**src/rtl/alu_pkg.sv**
```systemverilog
// Shared definitions for the ALU writeback slice: widths, flag bit positions
// and the packed layout of one queued writeback entry.
package alu_pkg;

    localparam int DATA_W = 32;
    localparam int ADDR_W = 4;
    localparam int NFLAGS = 4;

    // Bit positions inside the {N,Z,C,V} flag nibble.
    localparam int FLG_N = 3;
    localparam int FLG_Z = 2;
    localparam int FLG_C = 1;
    localparam int FLG_V = 0;

    typedef struct packed {
        logic [ADDR_W-1:0] dest;
        logic              flag_en;
        logic [NFLAGS-1:0] flags;
        logic [DATA_W-1:0] data;
    } wb_entry_t;

    localparam int ENTRY_W = $bits(wb_entry_t);

endpackage

```
**src/rtl/wb_fifo.sv**
```systemverilog
// Generic synchronous FIFO with registered storage, flush, and a
// combinational head read. Full/empty come from the occupancy count.
module wb_fifo #(
    parameter  int WIDTH = 8,
    parameter  int DEPTH = 4,
    localparam int PTR_W = $clog2(DEPTH)
) (
    input  logic             clk,
    input  logic             rst_b,
    input  logic             i_push,
    input  logic [WIDTH-1:0] i_data,
    input  logic             i_pop,
    input  logic             i_flush,
    output logic [WIDTH-1:0] o_head,
    output logic             o_full,
    output logic             o_empty,
    output logic [PTR_W:0]   o_count
);

    localparam logic [PTR_W:0] FULL_CNT = (PTR_W+1)'(DEPTH);

    logic [WIDTH-1:0] r_mem [DEPTH];
    logic [PTR_W-1:0] r_wptr;
    logic [PTR_W-1:0] r_rptr;
    logic [PTR_W:0]   r_count;

    logic w_full;
    logic w_empty;
    logic w_do_push;
    logic w_do_pop;

    assign w_full    = (r_count == FULL_CNT);
    assign w_empty   = (r_count == '0);
    assign w_do_pop  = i_pop && !w_empty;
    // A push into a full FIFO is accepted only when a pop frees the slot.
    assign w_do_push = i_push && (!w_full || w_do_pop);

    always_ff @(posedge clk or negedge rst_b) begin
        if (!rst_b) begin
            r_wptr  <= '0;
            r_rptr  <= '0;
            r_count <= '0;
            for (int i = 0; i < DEPTH; i++) begin
                r_mem[i] <= '0;
            end
        end else if (i_flush) begin
            r_wptr  <= '0;
            r_rptr  <= '0;
            r_count <= '0;
        end else begin
            if (w_do_push) begin
                r_mem[r_wptr] <= i_data;
                r_wptr        <= r_wptr + 1'b1;
            end
            if (w_do_pop) begin
                r_rptr <= r_rptr + 1'b1;
            end
            case ({w_do_push, w_do_pop})
                2'b10:   r_count <= r_count + 1'b1;
                2'b01:   r_count <= r_count - 1'b1;
                default: r_count <= r_count;
            endcase
        end
    end

    assign o_head  = r_mem[r_rptr];
    assign o_full  = w_full;
    assign o_empty = w_empty;
    assign o_count = r_count;

endmodule

```
**src/rtl/alu_writeback.sv**
```systemverilog
// Queues acknowledged ALU results in order and drains them to the register
// file, committing status flags only when an entry is actually written back.
module alu_writeback
    import alu_pkg::*;
#(
    parameter int DEPTH = 4
) (
    input  logic              clk,
    input  logic              rst_b,
    input  logic              alu_ack,
    input  logic [DATA_W-1:0] alu_out,
    input  logic              cf,
    input  logic              nf,
    input  logic              zf,
    input  logic              vf,
    input  logic [ADDR_W-1:0] wb_dest,
    input  logic              wb_flag_en,
    input  logic              flush,
    input  logic              clr_err,
    output logic              rf_wr_en,
    output logic [ADDR_W-1:0] rf_wr_addr,
    output logic [DATA_W-1:0] rf_wr_data,
    input  logic              rf_wr_rdy,
    output logic [3:0]        flags_q,
    output logic              fifo_full,
    output logic              fifo_empty,
    output logic              ovf_err
);

    localparam int             PTR_W    = $clog2(DEPTH);
    localparam logic [PTR_W:0] FULL_CNT = (PTR_W+1)'(DEPTH);

    wb_entry_t         w_new;
    wb_entry_t         w_head;
    logic [NFLAGS-1:0] w_new_flags;
    logic              w_full;
    logic              w_empty;
    logic [PTR_W:0]    w_count;
    logic              w_push;
    logic              w_pop;
    logic              w_ovf;

    logic [3:0]        r_flags;
    logic              r_ovf_err;

    always_comb begin
        w_new_flags        = '0;
        w_new_flags[FLG_N] = nf;
        w_new_flags[FLG_Z] = zf;
        w_new_flags[FLG_C] = cf;
        w_new_flags[FLG_V] = vf;
    end

    assign w_new = '{dest: wb_dest, flag_en: wb_flag_en, flags: w_new_flags, data: alu_out};

    // rf_wr_en is valid, rf_wr_rdy is ready: a write transfers on a cycle where
    // both are high. While valid is high and ready low, addr/data hold the head.
    assign w_pop  = rf_wr_en && rf_wr_rdy;
    assign w_push = alu_ack && (!w_full || w_pop);
    assign w_ovf  = alu_ack && w_full && !w_pop;

    wb_fifo #(
        .WIDTH (ENTRY_W),
        .DEPTH (DEPTH)
    ) u_fifo (
        .clk     (clk),
        .rst_b   (rst_b),
        .i_push  (w_push),
        .i_data  (w_new),
        .i_pop   (w_pop),
        .i_flush (flush),
        .o_head  (w_head),
        .o_full  (w_full),
        .o_empty (w_empty),
        .o_count (w_count)
    );

    always_ff @(posedge clk or negedge rst_b) begin
        if (!rst_b) begin
            r_flags <= '0;
        end else if (w_pop && !flush && w_head.flag_en) begin
            r_flags <= w_head.flags;
        end
    end

    // A new overflow in the same cycle as clr_err keeps the error set.
    always_ff @(posedge clk or negedge rst_b) begin
        if (!rst_b) begin
            r_ovf_err <= 1'b0;
        end else if (w_ovf) begin
            r_ovf_err <= 1'b1;
        end else if (clr_err) begin
            r_ovf_err <= 1'b0;
        end
    end

    assign rf_wr_en   = !w_empty;
    assign rf_wr_addr = w_head.dest;
    assign rf_wr_data = w_head.data;
    assign flags_q    = r_flags;
    assign ovf_err    = r_ovf_err;
    assign fifo_full  = (w_count == FULL_CNT);
    assign fifo_empty = (w_count == '0);

endmodule
```
**config.mk**
```make
export PLATFORM = ihp-sg13g2
export DESIGN_NAME = alu_writeback
export DESIGN_NICKNAME = d
export VERILOG_FILES = /design/src/rtl/alu_pkg.sv /design/src/rtl/wb_fifo.sv /design/src/rtl/alu_writeback.sv
export SDC_FILE = /design/constraint.sdc
export NUM_CORES = 1
export LEC_CHECK = 0
export BUFFER_PORTS_ARGS = -buffer_cell sg13g2_buf_2
export CAP_MARGIN = 30
export CORE_UTILIZATION = 57
export DETAILED_ROUTE_END_ITERATION = 16
export HOLD_SLACK_MARGIN = 0.15
export PLACE_DENSITY = 0.81
export SLEW_MARGIN = 25
export SYNTH_ARGS = -nofsm -noshare
export SYNTH_HDL_FRONTEND = slang
export SYNTH_HIERARCHICAL = 1
export SYNTH_SLANG_ARGS = --single-unit
export TNS_END_PERCENT = 1
```
**constraint.sdc**
```tcl
create_clock -name clk -period 2.5 [get_ports clk]
set_clock_uncertainty 0.15 [all_clocks]
set_input_delay 0.5 -clock clk [delete_from_list [all_inputs] [get_ports clk]]
set_output_delay 0.5 -clock clk [all_outputs]
set_load 0.02 [all_outputs]
```
==> flow_summary_export.csv, run 1 <==
group,metric,value,unit
status,outcome,"complete, but fails checks",
status,violations,"max-fanout violations",
floorplan,tap_cells,0,
job,maxCapViolCount,0,
timing,finalSetupTns,0,ps
timing,setup-violations-final,0,
place,pre_cts_slack,314,ps
timing,timing.final.max_slew_violations,0,
routing,detail_route.wirelength,24000,um
yosys,postSynthCellCount,478,
grt,grt_start_max_net_pins,17,
routing,routed-wl-metal3,11100,um
critical_path,worstSetupEndpointType,"output pin",
yosys,yosys.area.top_type,"dfrbpq_1",
yosys,synth_area_per_cell,30.1,um^2
power,p_per_area,532,nW/um^2
routing,via_count,4679,
routing,detail_route.iter0.violations,165,
grt,grt_antenna_before_repair,0,
floorplan,fp-row-count,41,
yosys,syn_nets,525,
floorplan,core_area,24500,um^2
timing,fin_ws,342,ps
routing,post_drt_via_cell_ratio,6.92,
power,ir_drop,4.16,mV
yosys,synth_most_common_cell,"dfrbpq_1",
cts,postCtsSetupBuffers,0,
critical_path,crit_arrival,1510,ps
cts,htree_levels,5,
grt,first_global_vias,5308,
cts,clock_sink_count,176,
grt,grt_overflow,0,
timing,drv_fanout,1,
cells_and_area,diodes,0,
floorplan,initial_core_util,58.6,%
yosys,ys.flop_type,"dfrbpq_1",
routing,routedWlPerCell,35.5,um
cells_and_area,drive_gt1_share,29.4,%
cts,clock_path_buffers,3,
cells_and_area,syn_to_final_growth,17.8,%
routing,dr.pass1.iters,4,
critical_path,cp.required,1850,ps
timing,fmax,463,MHz
grt,grt_first_pass_wirelength,37300,um
floorplan,dieArea,37600,um^2
timing,whs,165,ps
yosys,netlist.area_leader.share,60.0,%
cts,cts_tree,"done",
floorplan,fp.dieH,194,um
timing,hold_viol,0,
place,port_buffers,90,
routing,drtAntennaViolNets,0,
cts,clk_latency,370,ps
yosys,ys_warn_count,4,
yosys,yosys-top-cells-area,"dfrbpq_1 (60%), mux2_1 (17%), mux4_1 (11%)",
cells_and_area,fin_nets,709,
place,hpwl,17400,um
timing,rsz0062_at_grt,"no",
grt,grt_usage,8.71,%
min_path,hp-class,"register to register",
critical_path,crit_type,"register to output pin",
place,gp_congestion,0.503,
place,placed_cells,608,
yosys,synthTopCellsByCount,"dfrbpq_1 (176), mux2_1 (137), mux4_1 (41)",
routing,wl_metal4,356,um
cts,ctsRootBufferMaster,"buf_8",
cells_and_area,stdcell_count,676,
routing,drcViolationCount,0,
cts,clk_pin_slew,30,ps
yosys,synth-seq-cells,176,
power,leakagePower,0.633,uW
yosys,ys_types,29,
timing,worst-slew-pin-transition,323,ps
yosys,ys_seq_area_share,60.0,%
critical_path,worst_setup_path_start_kind,"register",
routing,wl_metal2,12500,um
floorplan,die_w,194,um
timing,maxSlewHeadroom,87.1,%
floorplan,io_pins,91,
critical_path,cp_max_fo,8,
timing,fin_crit_sh,86.3,%
cts,cts_inserted_buffers,49,
yosys,synth_area,14400,um^2
timing,fin_crit,2160,ps
## kinds of logic (layout without fill, tap and decap cells)
| family | count (synthesis) | after routing | share of synthesized area [%] |
|---|---|---|---|
| buffers and inverters | 44 | 242 | 3.93 |
| AND/OR/NAND/NOR | 34 | 34 | 2.36 |
| AO/OA/AOI/OAI | 9 | 9 | 0.580 |
| flip-flops | 176 | 176 | 60.0 |
| multiplexers | 211 | 211 | 32.7 |
| XOR/XNOR | 4 | 4 | 0.404 |
## metrics by stage
step / util (%) / area, um^2 / power, uW
after floorplan: - / 14400 / 5810
after detailed placement: 62.3 / 15300 / 6210
after CTS: 69.0 / 16900 / 9040
after global placement: 62.3 / 15300 / 6150
after global routing: 69.0 / 16900 / 9280
final: 69.0 / 16900 / 9010
## final cells by class
| type | instances | area (um^2) |
|---|---|---|
| clock buffer | 49 | 1500 |
| clock inverter | 16 | 87.1 |
| fill | 967 | 7620 |
| inverter | 8 | 43.5 |
| multi-input combinational | 258 | 5190 |
| sequential | 176 | 8620 |
| timing repair buffer | 169 | 1480 |
## routing by layer
metal	up-vias	track usage, %	share of wire, %
Metal1	2337	-	-
Metal2	2272	20.8	52
Metal3	65	14.6	46
Metal4	5	0.107	1.5
Metal5	-	0	0.096
## power breakdown
group / total (uW) / internal, uW / switching [uW]
Combinational: 1080 / 676 / 406
Clock: 2830 / 1920 / 909
Sequential: 5100 / 4830 / 265
Total: 9010 / 7430 / 1580
## registers in the layout, summed over array words and instances, names as in the netlist
register        count
u_fifo/r_rptr       2
flags_q             4
ovf_err             1
u_fifo/r_mem      164
u_fifo/o_count      3
u_fifo/r_wptr       2
## worst max-delay path: stages (launching register included)
cell      delay (ps)
dfrbpq_1         290
buf_8            150
buf_1            270
mux4_1           320
buf_2            110
## worst paths after layout
| kind | start | to | slack (ps) | cells past startpoint |
|---|---|---|---|---|
| worst max-delay path | u_fifo/r_rptr[0]$_DFFE_PN0P_ | rf_wr_data[12] | 340 | 4 |
| worst min-delay path | u_fifo/r_mem[77]$_DFFE_PN0P_ | u_fifo/r_mem[77]$_DFFE_PN0P_ | 170 | 1 |
| worst max register to register | u_fifo/o_count[0]$_DFFE_PN0P_ | u_fifo/r_mem[92]$_DFFE_PN0P_ | 420 | 9 |
| worst min register to register | u_fifo/r_mem[77]$_DFFE_PN0P_ | u_fifo/r_mem[77]$_DFFE_PN0P_ | 170 | 1 |
| max in group asynchronous | rst_b | u_fifo/r_mem[59]$_DFFE_PN0P_ | 1240 | 4 |
| min in group asynchronous | rst_b | u_fifo/r_mem[144]$_DFFE_PN0P_ | 240 | 1 |
## timing repair
action | in CTS | in global routing
endpoints found under the hold margin | 4 | 0
resized for setup | 0 | 0
hold buffers | 3 | 0
## cells in the final DEF, fill, tap and decap left out, drive strengths merged, types with 4 or more instances in the layout
master  netlist  layout
nand2b        4       4
buf          36     215
nor2b         5       5
inv           8      24
nor2          8       8
mux2        170     170
mux4         41      41
dfrbpq      176     176
a21oi         4       4
o21ai         4       4
nor3          4       4
No activity file was read; power rests on OpenSTA's default activity.
==> inputs of run 2 (changes only) <==
--- a/config.mk
+++ b/config.mk
@@ -10,10 +10,9 @@
 export CORE_UTILIZATION = 57
 export DETAILED_ROUTE_END_ITERATION = 16
 export HOLD_SLACK_MARGIN = 0.15
-export PLACE_DENSITY = 0.81
+export PLACE_DENSITY = 0.8
 export SLEW_MARGIN = 25
 export SYNTH_ARGS = -nofsm -noshare
 export SYNTH_HDL_FRONTEND = slang
-export SYNTH_HIERARCHICAL = 1
 export SYNTH_SLANG_ARGS = --single-unit
 export TNS_END_PERCENT = 1
==> run 2 against run 1 <==
  * Routed wire length is 1.7% higher
  * Utilization down 3.9 points
  * The flow still finishes with violations (max-fanout violations)
  * Critical path type unchanged
  * Register-to-register slack gained 340 ps
  * Highest routed layer is now Metal4
==> flow_summary_export.csv, run 2 <==
group,metric,value,unit
status,outcome,"complete, but fails checks",
status,violations,"max-fanout violations",
timing,worst-slew-pin-transition,381,ps
cells_and_area,diodes,0,
grt,grt_start_max_net_pins,17,
critical_path,cp.required,1850,ps
floorplan,core_area,25800,um^2
floorplan,die_w,198,um
cts,clk_pin_slew,30,ps
floorplan,fp-row-count,42,
yosys,synth-seq-cells,176,
cts,clock_sink_count,176,
timing,fin_ws,302,ps
timing,fmax,455,MHz
power,leakagePower,0.704,uW
grt,grt_overflow,0,
cells_and_area,most-common-layout-cells,"dfrbpq_1 (176), mux2_1 (166), buf_2 (99)",
min_path,hp-class,"register to register",
cts,clk_latency,370,ps
timing,finalSetupTns,0,ps
routing,detail_route.wirelength,24400,um
cts,clock_path_buffers,3,
yosys,ys_seq_area_share,57.1,%
yosys,ys_warn_count,1,
routing,top_layer,"Metal4",
cts,post_cts_resize_count,0,
floorplan,io_pins,91,
place,gp_congestion,0.488,
critical_path,r2r_end,"u_fifo.r_mem[29]$_DFFE_PN0P_",
yosys,synth_most_common_cell,"dfrbpq_1",
place,hpwl,17800,um
critical_path,r2r_slack,760,ps
job,maxCapViolCount,0,
critical_path,cp.depth,4,
routing,dr.pass1.iters,4,
critical_path,crit_arrival,1550,ps
critical_path,crit_chain,"buf_8 > buf_1 > mux4_1 > buf_2",
cells_and_area,top_register,"u_fifo.r_mem",
critical_path,cp_top_family,"buffers and inverters",
cts,htree_levels,5,
timing,hold_viol,0,
grt,grt_usage,8.47,%
critical_path,path_buf_inv,3,
yosys,yosys.area.top_type,"dfrbpq_1",
critical_path,cp_slowest_stage_delay,330,ps
timing,timing.final.max_slew_violations,0,
yosys,syn_nets,557,
timing,fin_crit,2200,ps
place,port_buffers,90,
yosys,postSynthCellCount,510,
routing,drcViolationCount,0,
critical_path,worst_setup_path_start_kind,"register",
routing,routed-wl-metal3,10400,um
critical_path,crit_slowest_cell,"dfrbpq_1",
critical_path,crit_end,"rf_wr_data[11]",
routing,wl_metal4,318,um
cts,cts_tree,"done",
cts,cts_inserted_buffers,49,
yosys,yosys-top-cells-area,"dfrbpq_1 (57%), mux2_1 (20%), mux4_1 (10%)",
grt,grt_antenna_before_repair,0,
timing,whs,163,ps
yosys,synth_area_per_cell,29.6,um^2
timing,drv_fanout,1,
routing,post_drt_via_cell_ratio,6.90,
floorplan,dieArea,39100,um^2
cells_and_area,final_common_cell,"dfrbpq_1",
timing,maxSlewHeadroom,84.8,%
floorplan,tap_cells,0,
power,p_per_area,520,nW/um^2
power,ir_drop,4.86,mV
timing,fin_crit_sh,87.9,%
routing,drtAntennaViolNets,0,
yosys,synthTopCellsByCount,"dfrbpq_1 (176), mux2_1 (166), mux4_1 (41)",
yosys,ys.flop_type,"dfrbpq_1",
critical_path,rr_worst_depth,5,
cts,ctsRootBufferMaster,"buf_8",
cells_and_area,fin_nets,702,
routing,routedWlPerCell,36.5,um
floorplan,initial_core_util,58.7,%
timing,setup-violations-final,0,
place,pre_cts_slack,513,ps
critical_path,crit_path_start,"u_fifo.r_rptr[0]$_DFFE_PN0P_",
critical_path,worstSetupEndpointType,"output pin",
critical_path,crit_type,"register to output pin",
yosys,netlist.area_leader.share,57.1,%
critical_path,r2r-start,"u_fifo.o_count[2]$_DFFE_PN0P_",
timing,rsz0062_at_grt,"no",
cells_and_area,syn_to_final_growth,10.9,%
cells_and_area,fill_cells,1121,
cells_and_area,largest_reg_flops,164,
cells_and_area,fin_util,65.0,%
critical_path,cp_max_fo,8,
grt,first_global_vias,5124,
routing,wl_metal2,13700,um
grt,grt_first_pass_wirelength,38000,um
cells_and_area,drive_gt1_share,22.9,%
routing,via_count,4616,
floorplan,fp.dieH,198,um
routing,detail_route.iter0.violations,231,
yosys,ys_types,27,
yosys,synth_area,15100,um^2
[run 2: changes by cell type after synthesis, sizes merged, moves of 3 or more]
| cell | delta |
|---|---|
| inv | -4 |
| nand4 | +3 |
| buf | +38 |
| and2 | +3 |
[run 2: worst min-delay path by stage]
| stage | from | to | slack, ps | cells after the start |
|---|---|---|---|---|
| after floorplan | u_fifo.r_wptr[1]$_DFFE_PN0P_ | u_fifo.r_wptr[1]$_DFFE_PN0P_ | 150 | 2 |
| after global placement | u_fifo.r_mem[66]$_DFFE_PN0P_ | u_fifo.r_mem[66]$_DFFE_PN0P_ | 160 | 1 |
| after detailed placement | u_fifo.r_mem[162]$_DFFE_PN0P_ | u_fifo.r_mem[162]$_DFFE_PN0P_ | 160 | 1 |
| after CTS | clr_err | ovf_err$_DFFE_PN0P_ | 150 | 3 |
| after global routing | clr_err | ovf_err$_DFFE_PN0P_ | 150 | 3 |
| final | flags_q[3]$_DFFE_PN0P_ | flags_q[3]$_DFFE_PN0P_ | 160 | 1 |
[run 2: cells by family after synthesis]
logic type | Yosys count | share of synthesized area, %
AO/OA/AOI/OAI | 10 | 0.649
XOR/XNOR | 3 | 0.288
buffers and inverters | 78 | 9.27
flip-flops | 176 | 57.1
multiplexers | 209 | 30.5
AND/OR/NAND/NOR | 34 | 2.17
[run 2: metal layers]
layer	up-vias	global-route usage (%)
Metal2	2231	22.0
Metal5	-	0
Metal1	2328	-
Metal4	0	0
Metal3	57	12.9
[run 2: timing repair]
item	in CTS	in global routing
setup buffers	0	0
hold endpoints to repair	3	0
hold buffers	1	0
[run 2: area by class of cell]
type	count	area (um^2)	area share (%)
sequential	176	8620	51.5
multi-input combinational	256	5080	30.4
clock buffer	49	1500	8.98
timing repair buffer	168	1430	8.55
clock inverter	16	87.1	0.520
inverter	4	21.8	0.130
[run 2: metrics by stage]
| step | total power (uW) | cells | instance area (um^2) |
|---|---|---|---|
| CTS | 8760 | 669 | 16800 |
| floorplan | 5610 | 510 | 15100 |
| global placement | 5870 | 603 | 15100 |
| finish | 8710 | 669 | 16800 |
| global route | 8990 | 669 | 16800 |
| detailed placement | 5920 | 603 | 15100 |
[run 2: power breakdown]
group | internal (uW) | switching, uW
combinational | 607 | 406
sequential | 4650 | 225
clock | 1920 | 910
==> inputs of run 3 (changes only) <==
--- a/config.mk
+++ b/config.mk
@@ -7,10 +7,12 @@
 export LEC_CHECK = 0
 export BUFFER_PORTS_ARGS = -buffer_cell sg13g2_buf_2
 export CAP_MARGIN = 30
-export CORE_UTILIZATION = 57
+export CELL_PAD_IN_SITES_DETAIL_PLACEMENT = 1
+export CELL_PAD_IN_SITES_GLOBAL_PLACEMENT = 1
+export CORE_UTILIZATION = 51
 export DETAILED_ROUTE_END_ITERATION = 16
 export HOLD_SLACK_MARGIN = 0.15
-export PLACE_DENSITY = 0.8
+export PLACE_DENSITY_LB_ADDON = 0.1
 export SLEW_MARGIN = 25
 export SYNTH_ARGS = -nofsm -noshare
 export SYNTH_HDL_FRONTEND = slang
==> run 3 against run 2 <==
  * The flow still finishes with violations (max-fanout violations)
  * Total power grew 0.27%
  * Global-route usage fell by 0.43 points
  * Via count decreased by 0.93%
  * Non-clock buffer count up 16
  * Worst hold slack improved by 2.3 ps
  * Critical endpoint is now rf_wr_addr[3]
  * Largest cell class unchanged
  * Highest routed layer unchanged
==> flow_summary_export.csv, run 3 (synthesis gave the netlist of run 2 again) <==
group,metric,value,unit
critical_path,crit_type,"register to output pin",
timing,hold_viol,0,
timing,maxSlewHeadroom,80.5,%
routing,wl_metal4,76,um
cts,post_cts_resize_count,0,
timing,fmax,449,MHz
power,power,8740,uW
cells_and_area,top_register,"u_fifo.r_mem",
floorplan,tap_cells,0,
timing,fin_ws,272,ps
cts,cts_inserted_buffers,49,
cells_and_area,fill_cells,1558,
cells_and_area,drive_gt1_share,22.8,%
grt,grt_overflow,0,
timing,setup-violations-final,0,
cells_and_area,fin_nets,718,
critical_path,r2r_end,"u_fifo.r_mem[110]$_DFFE_PN0P_",
power,ir_drop,5.65,mV
cts,clock_sink_count,176,
cells_and_area,syn_to_final_growth,12.9,%
place,gp_congestion,0.496,
floorplan,fp.dieH,207,um
status,outcome,"complete, but fails checks",
cts,clk_pin_slew,30,ps
power,leakagePower,0.851,uW
timing,rsz0062_at_grt,"no",
timing,worst-slew-pin-transition,488,ps
place,port_buffers,90,
grt,grt_antenna_before_repair,0,
routing,routed-wl-metal3,11100,um
min_path,min_path_cells,1,
cts,htree_levels,5,
critical_path,worstSetupEndpointType,"output pin",
place,hpwl,18500,um
grt,grt_first_pass_wirelength,38900,um
timing,fin_crit,2230,ps
routing,post_drt_via_cell_ratio,6.68,
min_path,hp-start,"u_fifo.r_mem[80]$_DFFE_PN0P_",
grt,grt_usage,8.04,%
cts,clk_latency,380,ps
power,p_per_area,512,nW/um^2
cts,cts_tree,"done",
cells_and_area,largest_reg_flops,164,
floorplan,fp-row-count,45,
critical_path,crit_arrival,1580,ps
cells_and_area,diodes,0,
timing,timing.final.max_slew_violations,0,
floorplan,initial_core_util,51.7,%
critical_path,r2r_slack,760,ps
floorplan,io_pins,91,
grt,grt_start_max_net_pins,17,
cts,clock_path_buffers,3,
min_path,hp-class,"register to register",
critical_path,cp_max_fo,7,
job,maxCapViolCount,0,
critical_path,worst_setup_path_start_kind,"register",
routing,routedWlPerCell,37.2,um
cells_and_area,most-common-layout-cells,"dfrbpq_1 (176), mux2_1 (166), buf_2 (98)",
routing,drcViolationCount,0,
critical_path,r2r-start,"u_fifo.o_count[2]$_DFFE_PN0P_",
timing,whs,165,ps
min_path,min_to,"u_fifo.r_mem[80]$_DFFE_PN0P_",
cts,ctsRootBufferMaster,"buf_8",
routing,dr.pass1.iters,4,
floorplan,core_area,29200,um^2
routing,wl_metal2,14300,um
floorplan,die_w,207,um
place,pre_cts_slack,497,ps
routing,drtAntennaViolNets,0,
status,violations,"max-fanout violations",
cells_and_area,fin_util,58.4,%
timing,fin_crit_sh,89.1,%
cells_and_area,final_common_cell,"dfrbpq_1",
routing,detail_route.iter0.violations,117,
critical_path,rr_worst_depth,5,
timing,drv_fanout,1,
routing,via_count,4573,
timing,finalSetupTns,0,ps
critical_path,cp.required,1850,ps
floorplan,dieArea,42900,um^2
routing,detail_route.wirelength,25500,um
grt,first_global_vias,5282,
[run 3: cell count changes in the layout (fill, tap and decap cells not counted), sizes merged]
cell	change
buf	-1
dlygate4sd3	+17
[run 3: where the power goes]
part           internal, uW  switching (uW)
sequential             4650             221
combinational           623             409
clock                  1920             918
total                  7190            1550
[run 3: how the worst max path moves through the flow]
stage                                       startpoint                       endpoint  slack (ps)
after floorplan           u_fifo.r_rptr[0]$_DFFE_PN0P_                 rf_wr_data[13]         870
after global placement                       rf_wr_rdy   u_fifo.r_mem[16]$_DFFE_PN0P_         540
after detailed placement                     rf_wr_rdy  u_fifo.r_mem[101]$_DFFE_PN0P_         500
after CTS                 u_fifo.r_rptr[0]$_DFFE_PN0P_                  rf_wr_addr[3]         250
after global routing      u_fifo.r_rptr[0]$_DFFE_PN0P_                  rf_wr_addr[3]         210
final                     u_fifo.r_rptr[0]$_DFFE_PN0P_                  rf_wr_addr[3]         270
[run 3: critical path, stage by stage, from the launching register on]
cell and delay (ps):
dfrbpq_1 360, buf_1 390, mux4_1 340, buf_2 110
[run 3: area by class of cell]
class,count,area (um^2),share of cell area (%)
multi-input cells,256,5080,29.8
flip-flops and latches,176,8620,50.5
clock buffers,49,1500,8.82
inverters,4,21.8,0.128
clock inverters,16,87.1,0.511
repair buffers,184,1740,10.2
[run 3: layer usage]
metal	global-route usage, %	up-vias	part of all wire (%)
Metal1	-	2360	-
Metal2	19.9	2199	56
Metal3	13.0	14	44
Metal4	0	0	0.30
Metal5	0	-	0
[run 3: stage by stage]
stage / area (um^2) / std cells
final: 17100 / 685
after global routing: 17100 / 685
after CTS: 16800 / 667
after detailed placement: 15200 / 602
after global placement: 15200 / 602
after floorplan: 15100 / 510
[run 3: repair_timing]
action | in CTS | in global routing
hold buffers | 0 | 18
setup buffers | 0 | 0
endpoints found under the hold margin | 0 | 56
